--- src/rtl/cpu_pkg.sv ---
// -----------------------------------------------------------------------------
// cpu_pkg
// Shared definitions for the multi-cycle control sequencer of the 8-bit
// accumulator datapath: opcode constants, the sequencer state encoding,
// register-file write-source codes, ALU operation codes and the packed
// control vector that the decoder hands back to the top level.
// No ports (package).
// -----------------------------------------------------------------------------
package cpu_pkg;

  // Instruction opcodes as delivered by instructMem
  localparam logic [2:0] OP_ADD  = 3'b000;
  localparam logic [2:0] OP_SUB  = 3'b001;
  localparam logic [2:0] OP_LI   = 3'b010;
  localparam logic [2:0] OP_ADDI = 3'b011;
  localparam logic [2:0] OP_LD   = 3'b100;
  localparam logic [2:0] OP_ST   = 3'b101;
  localparam logic [2:0] OP_BEQZ = 3'b110;
  localparam logic [2:0] OP_HALT = 3'b111;

  // Sequencer states
  typedef enum logic [2:0] {
    ST_IDLE   = 3'd0,
    ST_FETCH  = 3'd1,
    ST_DECODE = 3'd2,
    ST_EXEC   = 3'd3,
    ST_MEM    = 3'd4,
    ST_WB     = 3'd5,
    ST_HALT   = 3'd6
  } state_t;

  // Register-file write source select
  localparam logic [1:0] WSEL_ALU = 2'd0;
  localparam logic [1:0] WSEL_IMM = 2'd1;
  localparam logic [1:0] WSEL_MEM = 2'd2;

  // ALU operation and B-operand select
  localparam logic ALU_ADD  = 1'b0;
  localparam logic ALU_SUB  = 1'b1;
  localparam logic BSEL_REG = 1'b0;
  localparam logic BSEL_IMM = 1'b1;

  // PC next-value select
  localparam logic PCSEL_INC    = 1'b0;
  localparam logic PCSEL_BRANCH = 1'b1;

  // Control vector driven towards the datapath
  typedef struct packed {
    logic       pc_en;
    logic       pc_sel;
    logic       ir_load;
    logic       rf_we;
    logic       rf_waddr;
    logic [1:0] rf_wsel;
    logic       alu_op;
    logic       alu_bsel;
    logic       mem_req;
    logic       mem_we;
    logic       halted;
  } ctrl_t;

  // True for opcodes whose result comes out of the ALU
  function automatic logic is_alu_op(input logic [2:0] op);
    return (op == OP_ADD) || (op == OP_SUB) || (op == OP_ADDI);
  endfunction

  // Register-file write source for an opcode that reaches write-back
  function automatic logic [1:0] wsel_for(input logic [2:0] op);
    logic [1:0] sel;
    case (op)
      OP_LI:   sel = WSEL_IMM;
      OP_LD:   sel = WSEL_MEM;
      default: sel = WSEL_ALU;
    endcase
    return sel;
  endfunction

endpackage

--- src/rtl/cpu_ctrl_decode.sv ---
// -----------------------------------------------------------------------------
// cpu_ctrl_decode
// Combinational output decoder of the control sequencer. Maps the current
// state plus the latched instruction fields to the datapath control vector.
// Ports:
//   state    in  current sequencer state
//   op       in  latched opcode (captured in DECODE)
//   rt       in  latched target register index
//   zero_in  in  datapath flag, selected rt register equals 0
//   mem_ack  in  data-memory completion
//   ctrl     out control vector (all zero unless a state asserts a field)
// -----------------------------------------------------------------------------
module cpu_ctrl_decode
  import cpu_pkg::*;
(
  input  state_t     state,
  input  logic [2:0] op,
  input  logic       rt,
  input  logic       zero_in,
  input  logic       mem_ack,
  output ctrl_t      ctrl
);

  // Every field defaults to 0 so idle cycles and unlisted fields stay quiet.
  // The ALU controls are only driven in EXEC; the datapath captures the ALU
  // result at the end of that cycle and write-back uses the captured value.
  // A store retires in the MEM cycle that sees mem_ack, so its PC pulse is
  // qualified by the acknowledge to keep exactly one pulse per instruction.
  always_comb begin
    ctrl = '0;
    case (state)
      ST_IDLE: ;
      ST_FETCH: begin
        ctrl.ir_load = 1'b1;
      end
      ST_DECODE: ;
      ST_EXEC: begin
        if (is_alu_op(op)) begin
          ctrl.alu_op   = (op == OP_SUB)  ? ALU_SUB  : ALU_ADD;
          ctrl.alu_bsel = (op == OP_ADDI) ? BSEL_IMM : BSEL_REG;
        end
        if (op == OP_BEQZ) begin
          ctrl.pc_en  = 1'b1;
          ctrl.pc_sel = zero_in ? PCSEL_BRANCH : PCSEL_INC;
        end
      end
      ST_MEM: begin
        ctrl.mem_req = 1'b1;
        ctrl.mem_we  = (op == OP_ST);
        ctrl.pc_en   = (op == OP_ST) && mem_ack;
      end
      ST_WB: begin
        ctrl.rf_we    = 1'b1;
        ctrl.rf_waddr = rt;
        ctrl.rf_wsel  = wsel_for(op);
        ctrl.pc_en    = 1'b1;
        ctrl.pc_sel   = PCSEL_INC;
      end
      ST_HALT: begin
        ctrl.halted = 1'b1;
      end
      default: ;
    endcase
  end

endmodule

--- src/rtl/cpu_control_fsm.sv ---
// -----------------------------------------------------------------------------
// cpu_control_fsm
// Multi-cycle control sequencer for the 8-bit accumulator datapath. Walks each
// instruction through FETCH, DECODE, EXEC, MEM and WB, latches the instruction
// fields in DECODE and counts retired instructions.
// Ports:
//   sysclk       in  system clock, rising edge
//   reset        in  synchronous active-high reset
//   start        in  leave IDLE when sampled high
//   opcode       in  [2:0] opcode from instructMem
//   rt           in  target register index
//   rs           in  source register index (addresses the register file
//                    directly, the sequencer only passes it by)
//   aux          in  [2:0] immediate field
//   zero_in      in  selected rt register equals 0
//   mem_ack      in  data-memory completion, honoured only in MEM
//   pc_en        out PC update
//   pc_sel       out 0 = PC+1, 1 = PC+sext(aux)
//   ir_load      out latch the instruction fields
//   rf_we        out register-file write
//   rf_waddr     out register-file write index
//   rf_wsel      out [1:0] write source: 0 ALU, 1 aux, 2 memory
//   alu_op       out 0 add, 1 sub
//   alu_bsel     out 0 reg[rs], 1 aux
//   mem_req      out data-memory request
//   mem_we       out request is a store
//   halted       out HALT retired
//   instr_count  out [CNT_W-1:0] retired instructions, wraps
// -----------------------------------------------------------------------------
module cpu_control_fsm
  import cpu_pkg::*;
#(
  parameter int CNT_W = 16
)
(
  input  logic             sysclk,
  input  logic             reset,
  input  logic             start,
  input  logic [2:0]       opcode,
  input  logic             rt,
  input  logic             rs,
  input  logic [2:0]       aux,
  input  logic             zero_in,
  input  logic             mem_ack,
  output logic             pc_en,
  output logic             pc_sel,
  output logic             ir_load,
  output logic             rf_we,
  output logic             rf_waddr,
  output logic [1:0]       rf_wsel,
  output logic             alu_op,
  output logic             alu_bsel,
  output logic             mem_req,
  output logic             mem_we,
  output logic             halted,
  output logic [CNT_W-1:0] instr_count
);

  localparam logic [CNT_W-1:0] CNT_ONE = {{(CNT_W-1){1'b0}}, 1'b1};

  state_t           state;
  logic [2:0]       op_q;
  logic             rt_q;
  logic [2:0]       aux_q;
  logic [CNT_W-1:0] count_q;
  ctrl_t            ctrl;

  // aux is held with the rest of the instruction but only the datapath acts
  // on the immediate; rs never passes through the sequencer's state.
  logic unused_fields;
  assign unused_fields = ^{rs, aux_q};

  // All outputs come from the current state and the latched fields; the
  // live opcode/aux are only looked at while in DECODE.
  cpu_ctrl_decode u_decode (
    .state   (state),
    .op      (op_q),
    .rt      (rt_q),
    .zero_in (zero_in),
    .mem_ack (mem_ack),
    .ctrl    (ctrl)
  );

  // State register, field latches and retired counter. The counter steps on
  // the edge that leaves an instruction's retiring cycle (the one carrying
  // its PC pulse) and on the edge entering HALT, which is why HALT counts
  // exactly once. Reset wins over everything, including a pending mem_ack.
  always_ff @(posedge sysclk) begin
    if (reset) begin
      state   <= ST_IDLE;
      op_q    <= '0;
      rt_q    <= 1'b0;
      aux_q   <= '0;
      count_q <= '0;
    end else begin
      case (state)
        ST_IDLE: begin
          if (start) begin
            state <= ST_FETCH;
          end
        end
        ST_FETCH: begin
          state <= ST_DECODE;
        end
        ST_DECODE: begin
          op_q  <= opcode;
          rt_q  <= rt;
          aux_q <= aux;
          if (opcode == OP_HALT) begin
            state   <= ST_HALT;
            count_q <= count_q + CNT_ONE;
          end else begin
            state <= ST_EXEC;
          end
        end
        ST_EXEC: begin
          case (op_q)
            OP_LD, OP_ST: begin
              state <= ST_MEM;
            end
            OP_BEQZ: begin
              state   <= ST_FETCH;
              count_q <= count_q + CNT_ONE;
            end
            OP_ADD, OP_SUB, OP_LI, OP_ADDI: begin
              state <= ST_WB;
            end
            default: begin
              state <= ST_IDLE;
            end
          endcase
        end
        ST_MEM: begin
          if (mem_ack) begin
            if (op_q == OP_ST) begin
              state   <= ST_FETCH;
              count_q <= count_q + CNT_ONE;
            end else begin
              state <= ST_WB;
            end
          end
        end
        ST_WB: begin
          state   <= ST_FETCH;
          count_q <= count_q + CNT_ONE;
        end
        ST_HALT: begin
          state <= ST_HALT;
        end
        default: begin
          state <= ST_IDLE;
        end
      endcase
    end
  end

  assign pc_en       = ctrl.pc_en;
  assign pc_sel      = ctrl.pc_sel;
  assign ir_load     = ctrl.ir_load;
  assign rf_we       = ctrl.rf_we;
  assign rf_waddr    = ctrl.rf_waddr;
  assign rf_wsel     = ctrl.rf_wsel;
  assign alu_op      = ctrl.alu_op;
  assign alu_bsel    = ctrl.alu_bsel;
  assign mem_req     = ctrl.mem_req;
  assign mem_we      = ctrl.mem_we;
  assign halted      = ctrl.halted;
  assign instr_count = count_q;

endmodule

--- config.mk ---
export PLATFORM = ihp-sg13g2
export DESIGN_NAME = cpu_control_fsm
export DESIGN_NICKNAME = d
export VERILOG_FILES = /design/src/rtl/cpu_pkg.sv /design/src/rtl/cpu_ctrl_decode.sv /design/src/rtl/cpu_control_fsm.sv
export SDC_FILE = /design/constraint.sdc
export NUM_CORES = 1
export LEC_CHECK = 0
export BUFFER_PORTS_ARGS = -buffer_cell sg13g2_buf_4
export CAP_MARGIN = 20
export CORE_UTILIZATION = 35
export CTS_CLUSTER_SIZE = 7
export DETAILED_ROUTE_END_ITERATION = 12
export PLACE_DENSITY = 0.59
export SLEW_MARGIN = 15
export SYNTH_ARGS = -nofsm -noshare
export SYNTH_HDL_FRONTEND = slang
export SYNTH_HIERARCHICAL = 1
export SYNTH_SLANG_ARGS = --single-unit
--- constraint.sdc ---
create_clock -name sysclk -period 1.51 [get_ports sysclk]
set_input_delay 0.2265 -clock sysclk [delete_from_list [all_inputs] [get_ports sysclk]]
set_output_delay 0.2265 -clock sysclk [all_outputs]
set_load 0.01 [all_outputs]
==> results.txt, run 1 <==
Setup Viol. Count Final = 0
cell area after synthesis = 2620 sq um
clock network fraction of design power = 21.2%
total core area = 7150 sq um
die width = 122 um
latest clock arrival within the worst-skew pair = 0.19 ns
Worst Skew = 0.00504 ns
switching power of the nets = 204 uW
maximum fanout encountered on the critical timing path = 7
max-fanout violation count = 0
post-synthesis cell type with the largest combined area = sg13g2_dfrbpq_1
flip-flop and latch count after synthesis = 23
status = finished, final reports clean
CP Class = reg -> out
average instance area after synthesis = 15.1 sq um
Power Density = 356 nW/um^2
Buffers on Ports = 36
clock root buffer = sg13g2_buf_4
Antenna Diode Count = 0
proportion of synthesized chip area in sequential cells = 43.0%
Worst setup SP type = flip-flop
count of cells along the worst hold path = 2
Arrival @ worst endpoint = 1.13 ns
cell row count = 22
postcts setup bufs = 0
sequential share of power = 70.3%
via count of the first global-routing pass = 1,351
Total Neg Setup Slack = 0 ns
R2R cell count = 7
Synthesis Warnings = 4
proportion of power drawn by combinational gates = 8.5%
routed wirelength normalized by instance count = 19.8 um
area of the die = 14,800 sq um
I/O pin total = 41
layout overhead on the synthesized area = 29.8%
effective utilization at floorplan = 36.7%
count of nets after finishing = 258
clock input transition at the sequential cells of the worst setup and hold paths = 0.04 ns
antenna violations before repair = 0
fraction of final layout cells sized beyond drive strength 1 = 20.9%
maximum number of pins on one net before global-route repair = 9
post-cts hold buffer count = 0
slew of the pin with the lowest slew margin = 0.215 ns
kind of path behind the tightest hold check = in -> reg
Data required, critical path = 1.28 ns
final design instance area without fill = 3400 sq um
Cell Int Power = 1.01 mW
Via Count = 1,348
Slew headroom = 91.4%
Final Hold Fails = 0
Synth top cells by count = sg13g2_a21oi_1, sg13g2_dfrbpq_1, sg13g2_o21ai_1, sg13g2_or3_1, sg13g2_nand2_1
max capacitance violation total = 0
CP Capture Type = output pin
area of placed instances = 3320 sq um
net switching share of the total power = 16.8%
final slew viol count = 0
count of instances resized after the clock tree is built = 0
Crit Reg-Reg Startpoint = state[1]
clk sinks = 23
number of iterations in the first detailed-routing pass = 4
part of the cycle the worst path needs = 90.0%
number of DRC violations after detailed-routing iteration 0 = 63
final wirelength = 4840 um
Cell variety after synth = 31
number of buffers inserted during clock tree synthesis = 5
Remaining DRCs = 0
GRT Residual Overflow = 0
Clock Tree Buf Depth = 2
weighted congestion reported at the end of routability-driven placement = 0.476
reg-to-reg critical path endpoint = instr_count[5]
leading cell types by total area after synthesis = sg13g2_dfrbpq_1, sg13g2_a21oi_1, sg13g2_o21ai_1
Top FF cell, synth = sg13g2_dfrbpq_1
routed vias/inst = 5.52
antenna violation net count after detailed routing = 0
Syn Inst Count = 174
n_taps = 0
estimated wirelength of the detail-placed design = 3830 um
R2R setup slack = 0.18 ns
height of the die = 122 um
Synth top area share = 43.0%
worst hold endpoint = instr_count[15]
Period minus WS final = 1.36 ns
leakage = 247 nW
setup repair after global routing missed its margin = no
total track usage = 4.81%
htree depth = 2
worst vdd rail ir drop = 2.31 mV
worst hold start = reset
first-pass GRT wire length = 7860 um
clock tree from TritonCTS = done
top achievable clock speed = 736 MHz
-- per-layer routing --
| metal | global-route usage, % | routed length [um] |
|---|---|---|
| Metal4 | 0 | 42 |
| Metal5 | 0 | 0 |
| Metal3 | 8.21 | 2250 |
| Metal2 | 11.4 | 2540 |
-- final cells by class --
cell class	count	area, sq um
multi-input combinational	130	1320
tie	23	167
fill	444	3740
timing repair buffer	52	659
sequential	23	1130
clock inverter	1	5.44
clock buffer	5	72.6
inverter	10	54.4
-- state kept, by name, indices dropped and copies added, names as in the netlist --
register and count:
op_q 3, rt_q 1, instr_count 16, state 3
-- kinds of logic after synthesis --
kind of cell / after synthesis / share of synthesized area, %
mux: 2 / 1.39
compound gates: 49 / 17.4
other cells: 1 / 0.277
simple gates: 78 / 30.9
buf+inv: 20 / 6.51
flops: 23 / 43.0
xor+xnor: 1 / 0.554
-- stage by stage --
stage,cells,utilization [%],setup slack (ns),hold slack [ns],power [mW]
final,244,47.6,0.151,0.181,1.21
after global routing,244,47.6,0.0143,0.163,1.26
after CTS,244,47.6,0.118,0.172,1.22
after detailed placement,238,46.5,0.214,0.304,0.966
after global placement,238,46.5,0.212,0.303,0.965
after floorplan,196,-,0.329,0.284,0.929
-- critical path, stage by stage (launching register included) --
cell             delay [ns]
sg13g2_dfrbpq_1        0.27
sg13g2_buf_1           0.16
sg13g2_nand3b_1        0.19
sg13g2_nor4_1          0.18
sg13g2_buf_4           0.15
-- worst max path at each step --
stage	depth (start not counted)	end	slack, ns	start
after floorplan	8	instr_count[0]	0.33	state[2]
after global placement	7	instr_count[5]	0.21	state[1]
after detailed placement	7	instr_count[5]	0.21	state[1]
after CTS	4	rf_wsel[0]	0.12	state[0]
after global routing	5	pc_en	0.01	state[0]
final	4	alu_op	0.15	state[0]
-- power by group through the flow --
stage               sequential (mW)  combinational, mW  clock, mW
floorplan                     0.862             0.0672          0
global placement              0.863              0.103          0
detailed placement            0.863              0.103          0
CTS                           0.851              0.103      0.269
global route                  0.852              0.117      0.294
finish                        0.852              0.104      0.257
-- placed cells by master (no fill, tap or decap), drive strengths merged --
cell type / Yosys / routed
o21ai: 23 / 23
nand2: 12 / 12
mux2: 2 / 2
inv: 10 / 11
a221oi: 1 / 1
a21oi: 23 / 23
nor2: 10 / 10
and2: 4 / 4
and3: 2 / 2
nor4: 6 / 6
nand4: 4 / 4
a22oi: 1 / 1
dfrbpq: 23 / 23
nor2b: 4 / 4
nor3: 8 / 8
xor2: 1 / 1
or3: 13 / 13
buf: 10 / 57
tiehi: 1 / 23
nand2b: 5 / 5
a21o: 1 / 1
nand3: 5 / 5
and4: 1 / 1
nand3b: 4 / 4
Power figures use the tool's default switching activity.
==> run 2: changes to the inputs <==
- CORE_MARGIN: not set -> 17
- SKIP_CTS_REPAIR_TIMING: not set -> 1
==> run 2 against run 1 <==
Against the previous run:
- via count shrank 0.52%
- combinational power about the same
- sequential share of layout area unchanged
- critical path depth up 1
- total power rose by 0.22%
- global-route usage fell by 0.12 points
- die area decreased by 1.6%
- wire length decreased by 1.2%
- critical endpoint is now rf_wsel[0]
==> results.txt, run 2 (synthesized netlist as in run 1, its figures left out) <==
top achievable clock speed = 742 MHz (was 736 MHz)
FF+latch area = 1130 sq um (unchanged)
total track usage = 4.69% (was 4.81%)
cell with the largest stage delay on the worst path = sg13g2_dfrbpq_1 (unchanged)
Arrival @ worst endpoint = 1.12 ns (was 1.13 ns)
die width = 121 um (was 122 um)
I/O pin total = 41 (unchanged)
final wirelength = 4780 um (was 4840 um)
clk sinks = 23 (unchanged)
total core area = 7150 sq um (unchanged)
max-fanout violation count = 0 (unchanged)
clock tree from TritonCTS = done (unchanged)
top library cells by usage in the layout, fill and taps aside = sg13g2_buf_4, sg13g2_o21ai_1, sg13g2_a21oi_1, sg13g2_dfrbpq_1, sg13g2_tiehi (unchanged)
worst-path cell chain = buf_2, buf_2, nand3b_1, nor4_1, buf_4 (was buf_1, nand3b_1, nor4_1, buf_4)
count of nets after finishing = 260 (was 258)
Final Hold Fails = 0 (unchanged)
maximum fanout encountered on the critical timing path = 8 (was 7)
number of buffers inserted during clock tree synthesis = 5 (unchanged)
Period minus WS final = 1.35 ns (was 1.36 ns)
height of the die = 121 um (was 122 um)
Worst Skew = 0.00426 ns (was 0.00504 ns)
Power Density = 357 nW/um^2 (was 356 nW/um^2)
leakage = 246 nW (was 247 nW)
max capacitance violation total = 0 (unchanged)
number of DRC violations after detailed-routing iteration 0 = 46 (was 63)
Clock Tree Buf Depth = 2 (unchanged)
setup repair after global routing missed its margin = no (unchanged)
part of the cycle the worst path needs = 89.2% (was 90.0%)
Antenna Diode Count = 0 (unchanged)
Buffers on Ports = 36 (unchanged)
area of the die = 14,500 sq um (was 14,800 sq um)
Worst setup SP type = flip-flop (unchanged)
Multi-input gate area = 1320 sq um (unchanged)
Final Instance Count excl. Fillers = 246 (was 244)
antenna violations before repair = 0 (unchanged)
layout overhead on the synthesized area = 29.8% (unchanged)
cell row count = 22 (unchanged)
leading cell type in the layout, fill and taps excluded = sg13g2_buf_4 (unchanged)
status = finished, final reports clean (unchanged)
Overall Power = 1.21 mW (about the same)
Setup Viol. Count Final = 0 (unchanged)
GRT Residual Overflow = 0 (unchanged)
worst vdd rail ir drop = 2.36 mV (was 2.31 mV)
CP Class = reg -> out (unchanged)
maximum number of pins on one net before global-route repair = 9 (unchanged)
effective utilization at floorplan = 36.7% (unchanged)
slew of the pin with the lowest slew margin = 0.419 ns (was 0.215 ns)
Placed Cells = 240 (was 238)
clock root buffer = sg13g2_buf_4 (unchanged)
Filler cells = 459 (was 444)
via count of the first global-routing pass = 1,325 (was 1,351)
Data required, critical path = 1.28 ns (about the same)
routed wirelength normalized by instance count = 19.4 um (was 19.8 um)
antenna violation net count after detailed routing = 0 (unchanged)
Hold WS = 0.189 ns (was 0.181 ns)
peak per-stage delay on the critical path = 0.20 ns (was 0.27 ns)
n_taps = 0 (unchanged)
htree depth = 2 (unchanged)
CP Capture Type = output pin (unchanged)
number of buffer and inverter instances along the worst setup path = 3 (was 2)
clock input transition at the sequential cells of the worst setup and hold paths = 0.05 ns (was 0.04 ns)
routed vias/inst = 5.45 (was 5.52)
final slew viol count = 0 (unchanged)
weighted congestion reported at the end of routability-driven placement = 0.494 (was 0.476)
Via Count = 1,341 (was 1,348)
most used cell, CP = sg13g2_buf_2
flip-flop count of the largest register, all copies and words added = 16 (unchanged)
estimated wirelength of the detail-placed design = 3830 um (about the same)
Slew headroom = 83.3% (was 91.4%)
number of iterations in the first detailed-routing pass = 4 (unchanged)
kind of path behind the tightest hold check = in -> reg (unchanged)
first-pass GRT wire length = 7650 um (was 7860 um)
fraction of final layout cells sized beyond drive strength 1 = 20.7% (was 20.9%)
latest clock arrival within the worst-skew pair = 0.19 ns (about the same)
Remaining DRCs = 0 (unchanged)
Total Neg Setup Slack = 0 ns (unchanged)
top cell family by delay on the critical path = buffers and inverters (was simple AND/OR/NAND/NOR gates)
run 2: where the power goes:
part           switching, mW  total (mW)  internal [mW]
logic                 0.0611       0.106         0.0448
clock network          0.135       0.259          0.124
registers            0.00979       0.849          0.839
total                  0.206        1.21           1.01
run 2: metrics by stage:
| stage | worst slack, ns | instance area, sq um | utilization [%] |
|---|---|---|---|
| after floorplan | 0.329 | 2780 | - |
| final | 0.163 | 3400 | 47.6 |
| after CTS | 0.0638 | 3400 | 47.5 |
| after detailed placement | 0.161 | 3320 | 46.4 |
| after global placement | 0.170 | 3320 | 46.4 |
| after global routing | 0.0218 | 3400 | 47.6 |
run 2: final cells by class:
cell class,instances,area share [%]
repair buffers,54,19.4
tie cells,23,4.91
clock buffers,5,2.13
multi-input cells,130,38.7
flip-flops and latches,23,33.1
inverters,10,1.60
clock inverters,1,0.160
run 2: path summary, 6_finish.rpt:
path,startpoint,to,slack [ns],cells after the start
worst max-delay path,state[2],rf_wsel[0],0.16,5
worst min-delay path,reset,instr_count[13],0.19,2
worst max register to register,state[2],instr_count[10],0.17,6
worst min register to register,rt_q,rt_q,0.31,2
run 2: layer usage:
layer / wire, um / vias to the layer above / track usage, %
Metal5: 0 / - / 0
Metal4: 14 / 0 / 0
Metal3: 2130 / 4 / 7.44
Metal1: - / 754 / -
Metal2: 2640 / 583 / 11.8
==> run 3: changes to the inputs <==
- CORE_MARGIN: 17 -> 20
==> run 3 against run 2 <==
Against the previous run:
- final cell count up 1.2%
- sequential cell count stayed put
- global-route usage decreased by 0.28 points
- largest cell class unchanged
- highest routed layer unchanged
==> results.txt, run 3 (synthesized netlist as in run 1, its figures left out) <==
fraction of final layout cells sized beyond drive strength 1 = 20.1% (was 20.7%)
Power Density = 353 nW/um^2 (was 357 nW/um^2)
clk sinks = 23 (unchanged)
Final Instance Count excl. Fillers = 249 (was 246)
via count of the first global-routing pass = 1,421 (was 1,325)
top library cells by usage in the layout, fill and taps aside = sg13g2_buf_4, sg13g2_o21ai_1, sg13g2_a21oi_1, sg13g2_dfrbpq_1, sg13g2_tiehi (unchanged)
I/O pin total = 41 (unchanged)
worst slack after detailed placement = 0.152 ns (was 0.161 ns)
wl on Metal2 = 2620 um (was 2640 um)
CP Class = reg -> out (unchanged)
number of iterations in the first detailed-routing pass = 4 (unchanged)
final wirelength = 4850 um (was 4780 um)
Slew headroom = 82.7% (was 83.3%)
Multi-input gate area = 1320 sq um (unchanged)
Worst Skew = 0.00374 ns (was 0.00426 ns)
number of DRC violations after detailed-routing iteration 0 = 48 (was 46)
leading cell type in the layout, fill and taps excluded = sg13g2_buf_4 (unchanged)
flip-flop count of the largest register, all copies and words added = 16 (unchanged)
max capacitance violation total = 0 (unchanged)
effective utilization at floorplan = 36.7% (unchanged)
leakage = 248 nW (was 246 nW)
height of the die = 127 um (was 121 um)
routed vias/inst = 5.33 (was 5.45)
latest clock arrival within the worst-skew pair = 0.19 ns (about the same)
top achievable clock speed = 698 MHz (was 742 MHz)
Worst setup SP type = flip-flop (unchanged)
least setup slack across all paths after layout = 0.0774 ns (was 0.163 ns)
weighted congestion reported at the end of routability-driven placement = 0.493 (was 0.494)
htree depth = 2 (unchanged)
routed length on Metal4 = 25 um (was 14 um)
clock input transition at the sequential cells of the worst setup and hold paths = 0.04 ns (was 0.05 ns)
Final Util = 47.9% (was 47.6%)
Remaining DRCs = 0 (unchanged)
GRT Residual Overflow = 0 (unchanged)
maximum number of pins on one net before global-route repair = 9 (unchanged)
Period minus WS final = 1.43 ns (was 1.35 ns)
FF+latch area = 1130 sq um (unchanged)
Buffers on Ports = 36 (unchanged)
Via Count = 1,327 (was 1,341)
slew of the pin with the lowest slew margin = 0.435 ns (was 0.419 ns)
max-fanout violation count = 0 (unchanged)
clock root buffer = sg13g2_buf_4 (unchanged)
length of routed Metal3 wiring = 2210 um (was 2130 um)
status = finished, final reports clean (unchanged)
Filler cells = 443 (was 459)
layout overhead on the synthesized area = 30.5% (was 29.8%)
antenna violations before repair = 0 (unchanged)
maximum fanout encountered on the critical timing path = 8 (unchanged)
first-pass GRT wire length = 8060 um (was 7650 um)
part of the cycle the worst path needs = 94.9% (was 89.2%)
estimated wirelength of the detail-placed design = 3880 um (was 3830 um)
antenna violation net count after detailed routing = 0 (unchanged)
Setup Viol. Count Final = 0 (unchanged)
total core area = 7150 sq um (unchanged)
total track usage = 4.41% (was 4.69%)
Clock Tree Buf Depth = 2 (unchanged)
n_taps = 0 (unchanged)
clock tree from TritonCTS = done (unchanged)
number of buffers inserted during clock tree synthesis = 5 (unchanged)
area of the die = 16,000 sq um (was 14,500 sq um)
final slew viol count = 0 (unchanged)
Total Neg Setup Slack = 0 ns (unchanged)
Placed Cells = 241 (was 240)
Hold WS = 0.193 ns (was 0.189 ns)
count of nets after finishing = 263 (was 260)
Arrival @ worst endpoint = 1.21 ns (was 1.12 ns)
cell row count = 22 (unchanged)
Antenna Diode Count = 0 (unchanged)
kind of path behind the tightest hold check = in -> reg (unchanged)
worst vdd rail ir drop = 2.92 mV (was 2.36 mV)
Data required, critical path = 1.28 ns (about the same)
CP Capture Type = output pin (unchanged)
routed wirelength normalized by instance count = 19.5 um (was 19.4 um)
Final Hold Fails = 0 (unchanged)
die width = 127 um (was 121 um)
-- run 3: cell count changes in the layout (fill, tap and decap cells not counted), sizes merged --
cell	delta
buf	+3
-- run 3: worst paths after layout --
kind,to,cells past startpoint,from,slack [ns]
worst min register to register,rt_q,2,rt_q,0.31
worst max-delay path,pc_en,7,state[2],0.08
worst max register to register,instr_count[11],6,state[2],0.16
worst min-delay path,instr_count[14],2,reset,0.19
-- run 3: final cells by class --
class	instances	share of cell area, %
Clock buffer	5	2.12
Inverter	10	1.59
Multi-Input combinational cell	130	38.5
Clock inverter	1	0.159
Tie cell	23	4.88
Sequential cell	23	32.9
Timing Repair Buffer	57	19.8
-- run 3: worst max-delay path, cell delays in order (launching register included) --
cell             delay (ns)
sg13g2_dfrbpq_1        0.20
sg13g2_buf_1           0.15
sg13g2_buf_2           0.14
sg13g2_nand3b_1        0.18
sg13g2_buf_1           0.12
sg13g2_o21ai_1         0.05
sg13g2_a21o_1          0.10
sg13g2_buf_4           0.09
-- run 3: report_power, final --
group | switching [mW] | internal [mW] | total (mW)
logic | 0.0603 | 0.0447 | 0.105
registers | 0.0102 | 0.840 | 0.850
clock network | 0.127 | 0.124 | 0.251
total | 0.197 | 1.01 | 1.21
-- run 3: per-stage QoR --
stage | instance area, sq um | total power [mW]
detailed placement | 3330 | 0.965
finish | 3420 | 1.21
global placement | 3330 | 0.965
CTS | 3400 | 1.22
floorplan | 2780 | 0.929
global route | 3420 | 1.25
-- run 3: routing by layer --
layer / up-vias / GRT usage [%] / share of wire, %
Metal1: 762 / - / -
Metal2: 559 / 10.9 / 54
Metal3: 6 / 7.20 / 46
Metal4: 0 / 0 / 0.52
Metal5: - / 0 / 0
